<file path="src/rtl/perceptron_pkg.sv">
// Shared constants and FSM encoding for the perceptron datapath.
package perceptron_pkg;

  localparam int DATA_W_DEF = 8;
  localparam int WINDOW_DEF = 8;

  typedef enum logic {
    IDLE = 1'b0,
    RUN  = 1'b1
  } state_e;

endpackage

</file>
<file path="src/rtl/serial_shift_in.sv">
// MSB-first serial-to-parallel assembler with a completion strobe on the final bit.
module serial_shift_in
  import perceptron_pkg::*;
#(
  parameter int DATA_W = DATA_W_DEF
) (
  input  logic              clk,
  input  logic              rst,
  input  logic              flush_i,
  input  logic              sdi_i,
  input  logic              accept_i,
  output logic              last_o,
  output logic              done_o,
  output logic [DATA_W-1:0] word_o
);

  localparam int CW = $clog2(DATA_W);
  localparam logic [CW-1:0] LAST = CW'(DATA_W - 1);

  logic [DATA_W-2:0] shreg_q, shreg_d;
  logic [CW-1:0]     bit_cnt_q, bit_cnt_d;

  // word_o is the byte that would be complete if the current bit were taken
  assign word_o = {shreg_q, sdi_i};
  assign last_o = (bit_cnt_q == LAST);
  assign done_o = accept_i && !flush_i && last_o;

  always_comb begin
    shreg_d   = shreg_q;
    bit_cnt_d = bit_cnt_q;
    if (flush_i) begin
      shreg_d   = '0;
      bit_cnt_d = '0;
    end else if (accept_i) begin
      shreg_d   = word_o[DATA_W-2:0];
      bit_cnt_d = last_o ? '0 : bit_cnt_q + 1'b1;
    end
  end

  always_ff @(posedge clk or posedge rst) begin
    if (rst) begin
      shreg_q   <= '0;
      bit_cnt_q <= '0;
    end else begin
      shreg_q   <= shreg_d;
      bit_cnt_q <= bit_cnt_d;
    end
  end

endmodule

</file>
<file path="src/rtl/perceptron_feeder.sv">
// Serial sample feeder: assembles bits, double-buffers them and holds each
// sample stable on current for a WINDOW-cycle evaluation window.
module perceptron_feeder
  import perceptron_pkg::*;
#(
  parameter int DATA_W = DATA_W_DEF,
  parameter int WINDOW = WINDOW_DEF
) (
  input  logic              clk,
  input  logic              rst,
  input  logic              flush,
  input  logic              sdi,
  input  logic              sdi_valid,
  output logic              sdi_ready,
  output logic [DATA_W-1:0] current,
  output logic              frame_start,
  output logic              busy,
  output logic [7:0]        frame_count
);

  localparam int WCW = $clog2(WINDOW);
  localparam logic [WCW-1:0] WIN_LAST = WCW'(WINDOW - 1);

  state_e            state_q, state_d;
  logic [DATA_W-1:0] pend_q, pend_d;
  logic              pend_valid_q, pend_valid_d;
  logic [DATA_W-1:0] current_q, current_d;
  logic [WCW-1:0]    win_cnt_q, win_cnt_d;
  logic              frame_start_q, frame_start_d;
  logic [7:0]        frame_count_q, frame_count_d;
  logic              last_bit, accept, byte_done, load;
  logic [DATA_W-1:0] byte_word;

  // Only the completing bit stalls; partial bits may refill behind a full pend
  assign sdi_ready = !(pend_valid_q && last_bit);
  assign accept    = sdi_valid && sdi_ready;

  serial_shift_in #(.DATA_W(DATA_W)) u_shift (
    .clk     (clk),
    .rst     (rst),
    .flush_i (flush),
    .sdi_i   (sdi),
    .accept_i(accept),
    .last_o  (last_bit),
    .done_o  (byte_done),
    .word_o  (byte_word)
  );

  always_comb begin
    state_d       = state_q;
    pend_d        = pend_q;
    pend_valid_d  = pend_valid_q;
    current_d     = current_q;
    win_cnt_d     = win_cnt_q;
    frame_start_d = 1'b0;
    frame_count_d = frame_count_q;
    load          = 1'b0;

    case (state_q)
      IDLE: load = pend_valid_q;
      RUN: begin
        win_cnt_d = win_cnt_q + 1'b1;
        if (win_cnt_q == WIN_LAST) begin
          if (pend_valid_q) load = 1'b1;
          else              state_d = IDLE;
        end
      end
      default: state_d = IDLE;
    endcase

    if (load) begin
      current_d     = pend_q;
      pend_valid_d  = 1'b0;
      frame_start_d = 1'b1;
      win_cnt_d     = '0;
      frame_count_d = frame_count_q + 8'd1;
      state_d       = RUN;
    end

    // A newly completed byte wins over the consume of the old one
    if (byte_done) begin
      pend_d       = byte_word;
      pend_valid_d = 1'b1;
    end

    if (flush) begin
      state_d       = IDLE;
      pend_valid_d  = 1'b0;
      current_d     = '0;
      win_cnt_d     = '0;
      frame_start_d = 1'b0;
      frame_count_d = frame_count_q;
    end
  end

  always_ff @(posedge clk or posedge rst) begin
    if (rst) begin
      state_q       <= IDLE;
      pend_q        <= '0;
      pend_valid_q  <= 1'b0;
      current_q     <= '0;
      win_cnt_q     <= '0;
      frame_start_q <= 1'b0;
      frame_count_q <= '0;
    end else begin
      state_q       <= state_d;
      pend_q        <= pend_d;
      pend_valid_q  <= pend_valid_d;
      current_q     <= current_d;
      win_cnt_q     <= win_cnt_d;
      frame_start_q <= frame_start_d;
      frame_count_q <= frame_count_d;
    end
  end

  assign current     = current_q;
  assign frame_start = frame_start_q;
  assign busy        = (state_q == RUN);
  assign frame_count = frame_count_q;

endmodule
</file>
<file path="config.mk">
export PLATFORM = ihp-sg13g2
export DESIGN_NAME = perceptron_feeder
export DESIGN_NICKNAME = d
export VERILOG_FILES = /design/src/rtl/perceptron_pkg.sv /design/src/rtl/serial_shift_in.sv /design/src/rtl/perceptron_feeder.sv
export SDC_FILE = /design/constraint.sdc
export NUM_CORES = 1
export LEC_CHECK = 0
export ABC_AREA = 1
export ABC_CLOCK_PERIOD_IN_PS = 1700
export BUFFER_PORTS_ARGS = -buffer_cell sg13g2_buf_2
export CAP_MARGIN = 10
export CORE_ASPECT_RATIO = 0.7
export CORE_MARGIN = 24
export CORE_UTILIZATION = 45
export DETAILED_ROUTE_END_ITERATION = 7
export PLACE_DENSITY = 0.77
export SETUP_SLACK_MARGIN = 0.4
export SYNTH_ARGS = -nofsm -noshare
export SYNTH_HDL_FRONTEND = slang
export SYNTH_HIERARCHICAL = 1
export SYNTH_SLANG_ARGS = --single-unit
</file>
<file path="constraint.sdc">
create_clock -name clk -period 1.7 [get_ports clk]
set_input_delay 0.255 -clock clk [delete_from_list [all_inputs] [get_ports clk]]
set_output_delay 0.255 -clock clk [all_outputs]
set_load 0.01 [all_outputs]
</file>
# Word level (Yosys, flattened, before mapping)
# Cells that the tools add are included.
[word_totals]
in_bits = 5
ramBits = 0
latch_bits = 0
word_cells = 49
romBits = 0
output_inout_bits = 19
memories = 0
register_bits = 40
[classes]
n_mul = 0
div_mod_pow = 0
order_cmp = 0
n_reduce_logical = 11
muxes = 22
n_eq_ne = 2
n_addsub = 3
shift = 0
n_bitwise = 2
[ops]
columns = ["cell", "count"]
rows = [
  ["two-way mux 3 bit", 6],
  ["two-way mux 8 bit", 2],
  ["two-way mux 7 bit", 2],
  ["two-way mux 1 bit", 11],
  ["adder 8 x 1 -> 8 bit (second input constant)", 1],
  ["adder 3 x 1 -> 3 bit (second input constant)", 2],
  ["== test 3 bit (second input constant)", 2],
  ["nonzero test 3 bit", 2],
  ["logical AND 1 bit", 4],
  ["nonzero test 2 bit", 2],
  ["logical NOT 1 bit", 2],
  ["inverter 1 bit", 2],
  ["one-hot mux 1 bit (2 select lines)", 1],
  ["AND reduction 2 bit", 1],
]

# Longest topological paths before layout
# Gate-level depths: netlist of the first run.
[logic_depth]
depth_word = 8
ltp_mapped = 10
ltp_nobuf = 8

# Cells and area by module
# The synthesis of the first run kept the hierarchy.
[by_module_without_submodules]
columns = ["module", "area_per_inst_um2", "cells_per_inst", "instances"]
rows = [
  ["perceptron_feeder", 2277.1, 126, 1],
  ["serial_shift_in", 803.8, 49, 1],
]

# Worst setup path after synthesis of the first run
# No wires, ideal clock.
[synth_path]
kind = "reg-to-reg"
start = "reg u_shift.bit_cnt_q[0]"
end = "reg pend_q[0]"
arrival_time_ns = 1.010
synth_period_minus_slack_ns = 1.138
stages_incl_launch_ff = 11
setup_slack_ns = 0.562
setup_time_ns = 0.128
path_cell_list = "dfrbpq_1 nand2_2 nor2b_2 nand2_1 and2_1 nand2_1 nor2_1 buf_1 buf_1 nand2_1 o21ai_1"
[synth_between]
elab_chain_len = 6
[synth_lines]
columns = ["element", "line_no", "rtl"]
rows = [
  ["start: declaration", "serial_shift_in.sv:21", "logic [CW-1:0] bit_cnt_q, bit_cnt_d;"],
  ["start signal: assignment", "serial_shift_in.sv:46", "bit_cnt_q <= bit_cnt_d;"],
  ["== test 3 bit", "serial_shift_in.sv:25", "assign last_o = (bit_cnt_q == LAST);"],
  ["named net last_bit", "perceptron_feeder.sv:31", "logic last_bit, accept, byte_done, load;"],
  ["logical AND 1 bit", "perceptron_feeder.sv:35", "assign sdi_ready = !(pend_valid_q && last_bit);"],
  ["logical NOT 1 bit", "perceptron_feeder.sv:35", ""],
  ["named net sdi_ready", "perceptron_feeder.sv:14", "output logic sdi_ready,"],
  ["logical AND 1 bit", "perceptron_feeder.sv:36", "assign accept = sdi_valid && sdi_ready;"],
  ["named net accept", "perceptron_feeder.sv:31", ""],
  ["logical AND 1 bit (2 in a row)", "serial_shift_in.sv:26", "assign done_o = accept_i && !flush_i && last_o;"],
  ["named net byte_done", "perceptron_feeder.sv:31", ""],
  ["end signal: assignment", "perceptron_feeder.sv:107", "pend_q <= pend_d;"],
  ["end: declaration", "perceptron_feeder.sv:25", "logic [DATA_W-1:0] pend_q, pend_d;"],
]
# The timed path passes the listed nets, and every way through them passes these cells.
# A chain may end at the register's enable or synchronous reset.

# Worst setup path after layout of the first run
[layout_path]
start = "reg u_shift.bit_cnt_q[0]"
end = "reg pend_q[3]"
[layout_between]
elab_chain_len = 6
[layout_lines]
columns = ["element", "line_no"]
rows = [
  ["== test 3 bit", "serial_shift_in.sv:25"],
  ["named net last_bit", "perceptron_feeder.sv:31"],
  ["logical AND 1 bit", "perceptron_feeder.sv:35"],
  ["logical NOT 1 bit", "perceptron_feeder.sv:35"],
  ["logical AND 1 bit", "perceptron_feeder.sv:36"],
  ["named net accept", "perceptron_feeder.sv:31"],
  ["logical AND 1 bit (2 in a row)", "serial_shift_in.sv:26"],
  ["named net byte_done", "perceptron_feeder.sv:31"],
]
# The timed path passes the listed nets, and every way through them passes these cells.

==> impl_metrics.tcl, run 1 <==
set metrics [dict create \
    status "finished, final reports clean" \
    worst_r2r_startpoint "u_shift/bit_cnt_q[0]" \
    yosys_register_bits 40 \
    place_hpwl_um 3780 \
    synthesis.instances 175 \
    seqPwrFrac_pct 74.7 \
    period_needed_ns 1.15 \
    finalSetupViolCount 0 \
    power.leakage_nw 195 \
    p_per_area_mw_per_mm2 484 \
    grt_max_degree 9 \
    viasPerCell 5.60 \
    wl_um 4770 \
    timing.fmax_mhz 868 \
    place_area_mm2 0.00334 \
    timing.critical_path.to "pend_q[3]" \
    cp_slowest_cell "dfrbpq_1" \
    grt_remaining_overflow 0 \
    cts_tree "built" \
    max-slew-margin-rel_pct 91.3 \
    antennaDiodeCount 0 \
    synth_fp_nets 180 \
    synthMuxAreaShare_pct 0.589 \
    crit_path_start "u_shift/bit_cnt_q[0]" \
    drc 0 \
    cp_common_cell "nand2_1" \
    die-height_um 117 \
    drv_fanout 0 \
    num_vias 1216 \
    synth_top_area_share_pct 63.6 \
    synth_area_leaders "dfrbpq_1 (64%), o21ai_1 (6.8%), nand2_1 (6.4%)" \
    ys_top_cells_by_count "dfrbpq_1 (40), nand2_1 (27), inv_1 (23), o21ai_1 (23)" \
    gp_congestion 0.503 \
    r2r_end "pend_q[3]" \
    hold_buffers 0 \
    yosys.area_share.simple_pct 20.6 \
    critical_path_arrival_ns 1.25 \
    final_nets 224 \
    initialDrtViolationCount 69 \
    avgSynthCellArea_um2 17.6 \
    rows 17 \
    yosysWarnings 4 \
    cts.clk_slew.worst_paths_ns 0.04 \
    ff2ff_path_depth 9 \
    initial_core_util_pct 48.5 \
    ir_drop_v 0.00323 \
    hold_viol 0 \
    critPathRequiredTime_ns 1.80 \
    synth_area_leader_cell "dfrbpq_1" \
    hold_ws_ns 0.207 \
    insertion_delay_ns 0.22 \
    timing.setup.tns_ns 0 \
    clock_power_share_pct 23.0 \
    cpPeakStageDelay_ns 0.22 \
    grt_pass1_wl_um 8010 \
    start_kind "flop" \
    core_mm2 0.00635 \
    htreeDepth 3 \
    min_period_over_period_pct 67.8 \
    synth_xor_area_share_pct 1.41 \
    p_int_mw 1.46 \
    power_switching_mw 0.227 \
    ys.flop_type "dfrbpq_1" \
    synthDistinctLibCells 21 \
    synth_compound_area_share_pct 7.95 \
    die_area_mm2 0.0172 \
    report.final.slew_viol_count 0 \
    layout-drive-gt1-share_pct 23.0 \
    drv_cap 0 \
    syn_to_final_growth_pct 13.4 \
    fin_skew_ns 0.00360 \
    syn_area_mm2 0.00308 \
    netSwitchingFraction_pct 13.4 \
    track_usage_pct 4.20 \
    cp-end-kind "flop" \
    power_frac_comb_pct 2.4 \
    synth_most_common_cell "dfrbpq_1" \
    hp-class "primary input to flop" \
    crit_type "flop to flop" \
    fp.dieW_um 147 \
    grt_pass1_vias 1303 \
    synth_comb_area_leader "simple AND/OR/NAND/NOR gates" \
    wl_per_cell_um 22.0 \
    cp_max_fo 8 \
    io_buffer_count 23 \
    rsz0062_at_grt "false" \
    first_pass_iters 4 \
    cts_sinks 40 \
    stdcell_area_mm2 0.00349 \
    cts.path.max_buffers 2 \
    antenna_left 0 \
    io_pins 24 \
    clk_root_buffer_cell "buf_4" \
    n_tap_cell 0 \
    path_cells "nand2_2, nor2b_2, nand2_1, and2_1, nand2_1, nor2_2, buf_2, nand2_1, o21ai_1" \
    worst_pin_slew_ns 0.219 \
    seq_area_frac_synth_pct 63.6 \
    grt_antenna_before_repair 0 \
    cts_buffers 9 \
    r2r_slack_ns 0.55 \
]
[worst min path at each step]
stage / cells after the start / slack (ns) / startpoint / endpoint
detailed placement: 2 / 0.28 / u_shift/shreg_q[6] / u_shift/shreg_q[6]
global route: 3 / 0.19 / sdi / pend_q[0]
floorplan: 2 / 0.27 / pend_q[5] / current[5]
CTS: 3 / 0.19 / sdi / pend_q[0]
global placement: 2 / 0.28 / u_shift/shreg_q[6] / u_shift/shreg_q[6]
finish: 3 / 0.21 / sdi / u_shift/shreg_q[0]
[area by class of cell]
type	instances	area, um^2
Fill cell	349	2860
Sequential cell	40	1960
Multi-Input combinational cell	106	945
Timing Repair Buffer	37	314
Inverter	25	143
Clock buffer	9	131
[sequential cells by signal, summed over array words and instances, names as in the netlist]
| name | flops |
|---|---|
| pend_valid_q | 1 |
| pend_q | 8 |
| frame_start | 1 |
| u_shift/bit_cnt_q | 3 |
| win_cnt_q | 3 |
| busy | 1 |
| current | 8 |
| u_shift/shreg_q | 7 |
| frame_count | 8 |
[cells in the final DEF (no fill, tap or decap)]
cell type / instances
nor3_1: 2
dfrbpq_1: 40
nor2b_2: 3
nor2b_1: 3
buf_4: 9
o21ai_1: 23
buf_2: 25
nor2_2: 6
xnor2_1: 1
xor2_1: 2
nand2_1: 27
nand3_1: 14
and2_1: 1
nand2_2: 5
inv_2: 1
inv_1: 23
inv_4: 1
nand2b_1: 1
a21oi_1: 4
buf_1: 12
nor2_1: 13
mux2_1: 1
[per-stage QoR]
step / total power [mW] / util (%) / setup WS [ns] / cells
6_report: 1.69 / 55.0 / 0.548 / 217
5_1_grt: 1.75 / 55.0 / 0.433 / 217
4_1_cts: 1.70 / 54.6 / 0.414 / 215
3_5_place_dp: 1.32 / 52.6 / 0.430 / 206
3_3_place_gp: 1.32 / 52.6 / 0.504 / 206
2_1_floorplan: 1.30 / - / 0.562 / 175
[worst max-delay path, delay by kind of cell, from the launching register on]
kind,cells,cell delay (ns)
simple gates,7,0.61
flops,1,0.22
compound gates,1,0.04
buf+inv,1,0.16
[metal layers]
metal	GRT usage [%]	wire length (um)	up-vias
Metal1	-	-	672
Metal2	9.81	2400	542
Metal3	7.27	2350	2
Metal4	0	19	0
Metal5	0	0	-
[repair_timing]
item	4_1_cts	5_1_grt
setup buffers	0	2
endpoints found under the setup margin	0	9
gates resized for setup	0	2
[power groups by stage]
| stage | Clock, mW | Sequential, mW | Combinational (mW) |
|---|---|---|---|
| 5_1_grt | 0.438 | 1.26 | 0.0452 |
| 3_3_place_gp | 0 | 1.28 | 0.0401 |
| 4_1_cts | 0.397 | 1.26 | 0.0405 |
| 2_1_floorplan | 0 | 1.28 | 0.0236 |
| 6_report | 0.389 | 1.26 | 0.0399 |
| 3_5_place_dp | 0 | 1.28 | 0.0404 |
[cell families (layout without fill, tap and decap cells)]
| kind of cell | count (synthesis) | in the layout |
|---|---|---|
| multiplexers | 1 | 1 |
| flip-flops | 40 | 40 |
| XOR/XNOR | 3 | 3 |
| AO/OA/AOI/OAI | 27 | 27 |
| AND/OR/NAND/NOR | 75 | 75 |
| buffers and inverters | 29 | 71 |
Note: power is estimated with default switching activity, not from simulation.
==> run 2: changes to the inputs <==
--- a/config.mk
+++ b/config.mk
@@ -6,14 +6,14 @@
 export NUM_CORES = 1
 export LEC_CHECK = 0
 export ABC_AREA = 1
-export ABC_CLOCK_PERIOD_IN_PS = 1700
+export ABC_CLOCK_PERIOD_IN_PS = 1000
 export BUFFER_PORTS_ARGS = -buffer_cell sg13g2_buf_2
 export CAP_MARGIN = 10
 export CORE_ASPECT_RATIO = 0.7
 export CORE_MARGIN = 24
 export CORE_UTILIZATION = 45
 export DETAILED_ROUTE_END_ITERATION = 7
-export PLACE_DENSITY = 0.77
+export PLACE_DENSITY = 0.79
 export SETUP_SLACK_MARGIN = 0.4
 export SYNTH_ARGS = -nofsm -noshare
 export SYNTH_HDL_FRONTEND = slang
==> constraint.sdc (replaced) <==
create_clock -name clk -period 1 [get_ports clk]
set_input_delay 0.15 -clock clk [delete_from_list [all_inputs] [get_ports clk]]
set_output_delay 0.15 -clock clk [all_outputs]
set_load 0.01 [all_outputs]
==> impl_metrics.tcl, run 2 (same netlist as run 1, synthesis figures left out) <==
set metrics [dict create \
    regArea_mm2 0.00199 \
    drv_fanout 0 \
    multi_input_area_mm2 0.00106 \
    fin_skew_ns 0.00661 \
    netSwitchingFraction_pct 14.2 \
    wl_per_cell_um 22.2 \
    p_int_mw 2.56 \
    r2r_end "pend_valid_q" \
    cts.clk_slew.worst_paths_ns 0.04 \
    antenna_left 0 \
    crit_path_start "win_cnt_q[1]" \
    insertion_delay_ns 0.23 \
    cp_max_fo 3 \
    n_tap_cell 0 \
    grt_pass1_vias 1428 \
    ff2ff_path_depth 10 \
    report.final.slew_viol_count 0 \
    worst_r2r_startpoint "win_cnt_q[1]" \
    cts.path.max_buffers 2 \
    drc 0 \
    gr-usage-metal2_pct 11.8 \
    timing.fmax_mhz 1010 \
    holdPathEnd "pend_q[0]" \
    place_hpwl_um 3810 \
    power_frac_comb_pct 3.2 \
    status "finished, final reports clean" \
    timing.setup.tns_ns 0 \
    critical_path_arrival_ns 1.10 \
    htreeDepth 3 \
    min_path_cells 3 \
    die_area_mm2 0.0172 \
    initial_core_util_pct 48.5 \
    worst_pin_slew_ns 0.256 \
    p_per_area_mw_per_mm2 681 \
    use_metal3_pct 7.78 \
    syn_to_final_growth_pct 41.9 \
    cts_sinks 40 \
    rows 17 \
    fillers 289 \
    grt_max_degree 9 \
    layout-drive-gt1-share_pct 40.2 \
    hp-class "primary input to flop" \
    crit_type "flop to flop" \
    core_mm2 0.00635 \
    drv_cap 0 \
    ir_drop_v 0.00691 \
    wl_um 6010 \
    final_common_cell "buf_1" \
    use_metal4_pct 0 \
    busiest_layer "Metal2" \
    first_pass_iters 4 \
    stdcell_area_mm2 0.00437 \
    hold_path_startpoint "sdi" \
    cts_buffers 9 \
    gp_congestion 0.501 \
    io_pins 24 \
    seqPwrFrac_pct 72.2 \
    critPathRequiredTime_ns 1.11 \
    antennaDiodeCount 0 \
    cts_tree "built" \
    fin_cells 271 \
    num_vias 1433 \
    r2r_slack_ns 0.009 \
    grt_remaining_overflow 0 \
    clock_power_share_pct 24.5 \
    die-height_um 117 \
    place_area_mm2 0.00344 \
    power.leakage_nw 161 \
    max-slew-margin-rel_pct 89.8 \
    fin_util_pct 68.8 \
    period_needed_ns 0.991 \
    total_power_mw 2.98 \
    fp.dieW_um 147 \
    place_inst 211 \
    min_period_over_period_pct 99.1 \
    clk_root_buffer_cell "buf_4" \
    io_buffer_count 23 \
    start_kind "flop" \
    rsz0062_at_grt "true" \
    grt_antenna_before_repair 0 \
    viasPerCell 5.29 \
    grt_pass1_wl_um 9000 \
    finalSetupViolCount 0 \
    hold_viol 0 \
    cp-end-kind "flop" \
    final_nets 274 \
    power_switching_mw 0.422 \
    initialDrtViolationCount 69 \
    final_cell_mix "buf_1 (54), o21ai_1 (23), inv_1 (22), dfrbpq_1 (22)" \
    track_usage_pct 4.78 \
]
## run 2: critical path, stage by stage (launching register included)
cell	delay, ns
dfrbpq_2	0.20
nand3_1	0.11
buf_1	0.09
buf_1	0.06
buf_1	0.06
buf_1	0.06
buf_1	0.06
buf_1	0.06
buf_1	0.06
nand3_1	0.04
a21oi_1	0.05
## run 2: metal layers
layer | routed length, um | part of all wire [%]
Metal2 | 3350 | 56
Metal3 | 2540 | 42
Metal4 | 123 | 2.0
Metal5 | 0 | 0
## run 2: power by group through the flow
stage	combinational, mW	clock, mW	sequential [mW]
2_1_floorplan	0.0415	0	2.17
3_3_place_gp	0.0723	0	2.17
3_5_place_dp	0.0747	0	2.17
4_1_cts	0.0834	0.742	2.15
5_1_grt	0.107	0.816	2.15
6_report	0.0967	0.731	2.15
## run 2: cell type report
class	instances	area share [%]
Sequential cell	40	45.6
Multi-Input combinational cell	106	24.2
Inverter	25	3.32
Timing Repair Buffer	87	23.3
Clock buffer	13	3.65
## run 2: worst max-delay path by stage
stage                          end  slack (ns)  cells past startpoint
floorplan                pend_q[0]        0.05                      9
global placement         pend_q[0]        0.04                     10
detailed placement       pend_q[7]       -0.04                      9
CTS                      pend_q[4]        0.04                      9
global route        frame_count[2]       -0.08                      8
finish                pend_valid_q       0.009                     10
## run 2: metrics by stage
| stage | worst slack [ns] | hold WS [ns] |
|---|---|---|
| CTS | 0.0426 | 0.0793 |
| global route | -0.0819 | 0.0688 |
| floorplan | 0.0540 | 0.203 |
| finish | 0.00868 | 0.0870 |
| detailed placement | -0.0355 | 0.289 |
| global placement | 0.0352 | 0.286 |
## run 2: repair_timing
action	in CTS	in global routing
gates resized for setup	40	27
pin swaps	12	12
setup endpoints to repair	58	59
hold endpoints to repair	0	0
hold buffers	0	0
setup buffers	30	17
==> run 3: changes to the inputs <==
--- a/config.mk
+++ b/config.mk
@@ -9,11 +9,13 @@
 export ABC_CLOCK_PERIOD_IN_PS = 1000
 export BUFFER_PORTS_ARGS = -buffer_cell sg13g2_buf_2
 export CAP_MARGIN = 10
+export CELL_PAD_IN_SITES_DETAIL_PLACEMENT = 0
+export CELL_PAD_IN_SITES_GLOBAL_PLACEMENT = 1
 export CORE_ASPECT_RATIO = 0.7
 export CORE_MARGIN = 24
-export CORE_UTILIZATION = 45
+export CORE_UTILIZATION = 41
 export DETAILED_ROUTE_END_ITERATION = 7
-export PLACE_DENSITY = 0.79
+export PLACE_DENSITY = 0.87
 export SETUP_SLACK_MARGIN = 0.4
 export SYNTH_ARGS = -nofsm -noshare
 export SYNTH_HDL_FRONTEND = slang
==> impl_metrics.tcl, run 3 (same netlist as run 1, synthesis figures left out) <==
set metrics [dict create \
    fp.dieW_um 152 \
    num_vias 1412 \
    initial_core_util_pct 43.9 \
    clk_root_buffer_cell "buf_4" \
    antenna_left 0 \
    hold_ws_ns 0.0918 \
    path_cells "nand3_1, nand2_2, nand3_1, buf_8, buf_1, nor2_2, nor2_1, nor2_1" \
    min_period_over_period_pct 94.9 \
    cp_slowest_cell "dfrbpq_2" \
    rows 18 \
    io_pins 24 \
    critPathRequiredTime_ns 1.11 \
    place_inst 209 \
    hp-class "primary input to flop" \
    track_usage_pct 4.34 \
    cts_tree "built" \
    drc 0 \
    dp_slack_ns 0.00607 \
    grt_antenna_before_repair 0 \
    p_per_area_mw_per_mm2 696 \
    crit_type "flop to flop" \
    fin_ws_ns 0.0513 \
    cts.clk_slew.worst_paths_ns 0.05 \
    grt_pass1_wl_um 8730 \
    final_nets 270 \
    total_power_mw 3.01 \
    timing.fmax_mhz 1050 \
    worst_pin_slew_ns 0.214 \
    fillers 345 \
    cp_top_family "simple AND/OR/NAND/NOR gates" \
    cts_buffers 9 \
    die_area_mm2 0.0183 \
    viasPerCell 5.23 \
    wl_um 5700 \
    layout-drive-gt1-share_pct 35.6 \
    final_common_cell "buf_1" \
    status "finished, final reports clean" \
    cpPeakStageDelay_ns 0.19 \
    period_needed_ns 0.949 \
    htreeDepth 3 \
    initialDrtViolationCount 113 \
    first_pass_iters 4 \
    core_mm2 0.00702 \
    finalSetupViolCount 0 \
    cts_sinks 40 \
    critical_path_arrival_ns 1.06 \
    start_kind "flop" \
    drv_cap 0 \
    wl_per_cell_um 21.1 \
    die-height_um 121 \
    place_hpwl_um 3680 \
    report.final.slew_viol_count 0 \
    hold_viol 0 \
    hold_buffers 0 \
    cp-end-kind "flop" \
    fin_cells 270 \
    ir_drop_v 0.00462 \
    cp_max_fo 7 \
    critPathBufInv 2 \
    syn_to_final_growth_pct 40.6 \
    final_cell_mix "buf_1 (55), o21ai_1 (23), inv_1 (22), dfrbpq_1 (22), nand2_1 (19)" \
    fin_skew_ns 0.00688 \
    n_tap_cell 0 \
    insertion_delay_ns 0.23 \
    grt_pass1_vias 1344 \
    drv_fanout 0 \
    max-slew-margin-rel_pct 91.5 \
    rsz0062_at_grt "true" \
    antennaDiodeCount 0 \
    grt_max_degree 9 \
    power.leakage_nw 205 \
    fin_util_pct 61.7 \
    io_buffer_count 23 \
    gp_congestion 0.486 \
    cts.path.max_buffers 2 \
    grt_remaining_overflow 0 \
]
==> run 3: cell count changes in the layout (fill, tap and decap cells not counted), moves of 3 or more <==
| cell | before | now |
|---|---|---|
| nand2_1 | 14 | 19 |
| nand2_2 | 18 | 13 |
| buf_2 | 18 | 15 |
| nor2_2 | 14 | 9 |
| nor2_1 | 5 | 10 |
==> run 3: per-layer routing <==
metal	GRT usage, %	up-vias	routed length (um)
Metal2	10.7	605	3030
Metal1	-	777	-
Metal5	0	-	0
Metal4	0	0	154
Metal3	7.15	30	2520
==> run 3: through the flow <==
stage	TNS, ns	instance area (um^2)
detailed placement	0	3430
global placement	0	3430
CTS	0	4060
floorplan	0	3120
finish	0	4330
global route	-0.0630	4330
==> run 3: worst min-delay path, cell delays in order <==
cell and delay (ns):
buf_2 0.06, nand2_2 0.03, o21ai_1 0.04
==> run 3: layout make-up <==
type,instances,area (um^2),area share (%)
clock buffer,16,181,4.19
timing repair buffer,83,1000,23.1
sequential,40,1990,46.0
inverter,25,145,3.35
multi-input combinational,106,1010,23.4
==> run 3: repair_timing <==
item	in CTS	in global routing
setup endpoints to repair	58	59
resized for setup	35	18
pin swaps	10	8
hold endpoints to repair	0	0
setup buffers	29	16
==> run 3: final timing paths <==
path                                    start             end  slack, ns  depth (start not counted)
max                              win_cnt_q[2]  frame_count[2]       0.05                          8
min                                       sdi       pend_q[0]       0.09                          3
max reg2reg                      win_cnt_q[2]  frame_count[2]       0.05                          8
min reg2reg                u_shift/shreg_q[3]       pend_q[4]       0.30                          2
max in group asynchronous                 rst    win_cnt_q[0]       0.52                          3
min in group asynchronous                 rst       pend_q[6]       0.19                          2
==> run 3: report_power, final <==
| group | internal, mW | total, mW | switching (mW) |
|---|---|---|---|
| registers | 2.14 | 2.15 | 0.00799 |
| clock network | 0.408 | 0.780 | 0.371 |
| logic | 0.0314 | 0.0853 | 0.0538 |
| total | 2.58 | 3.01 | 0.433 |
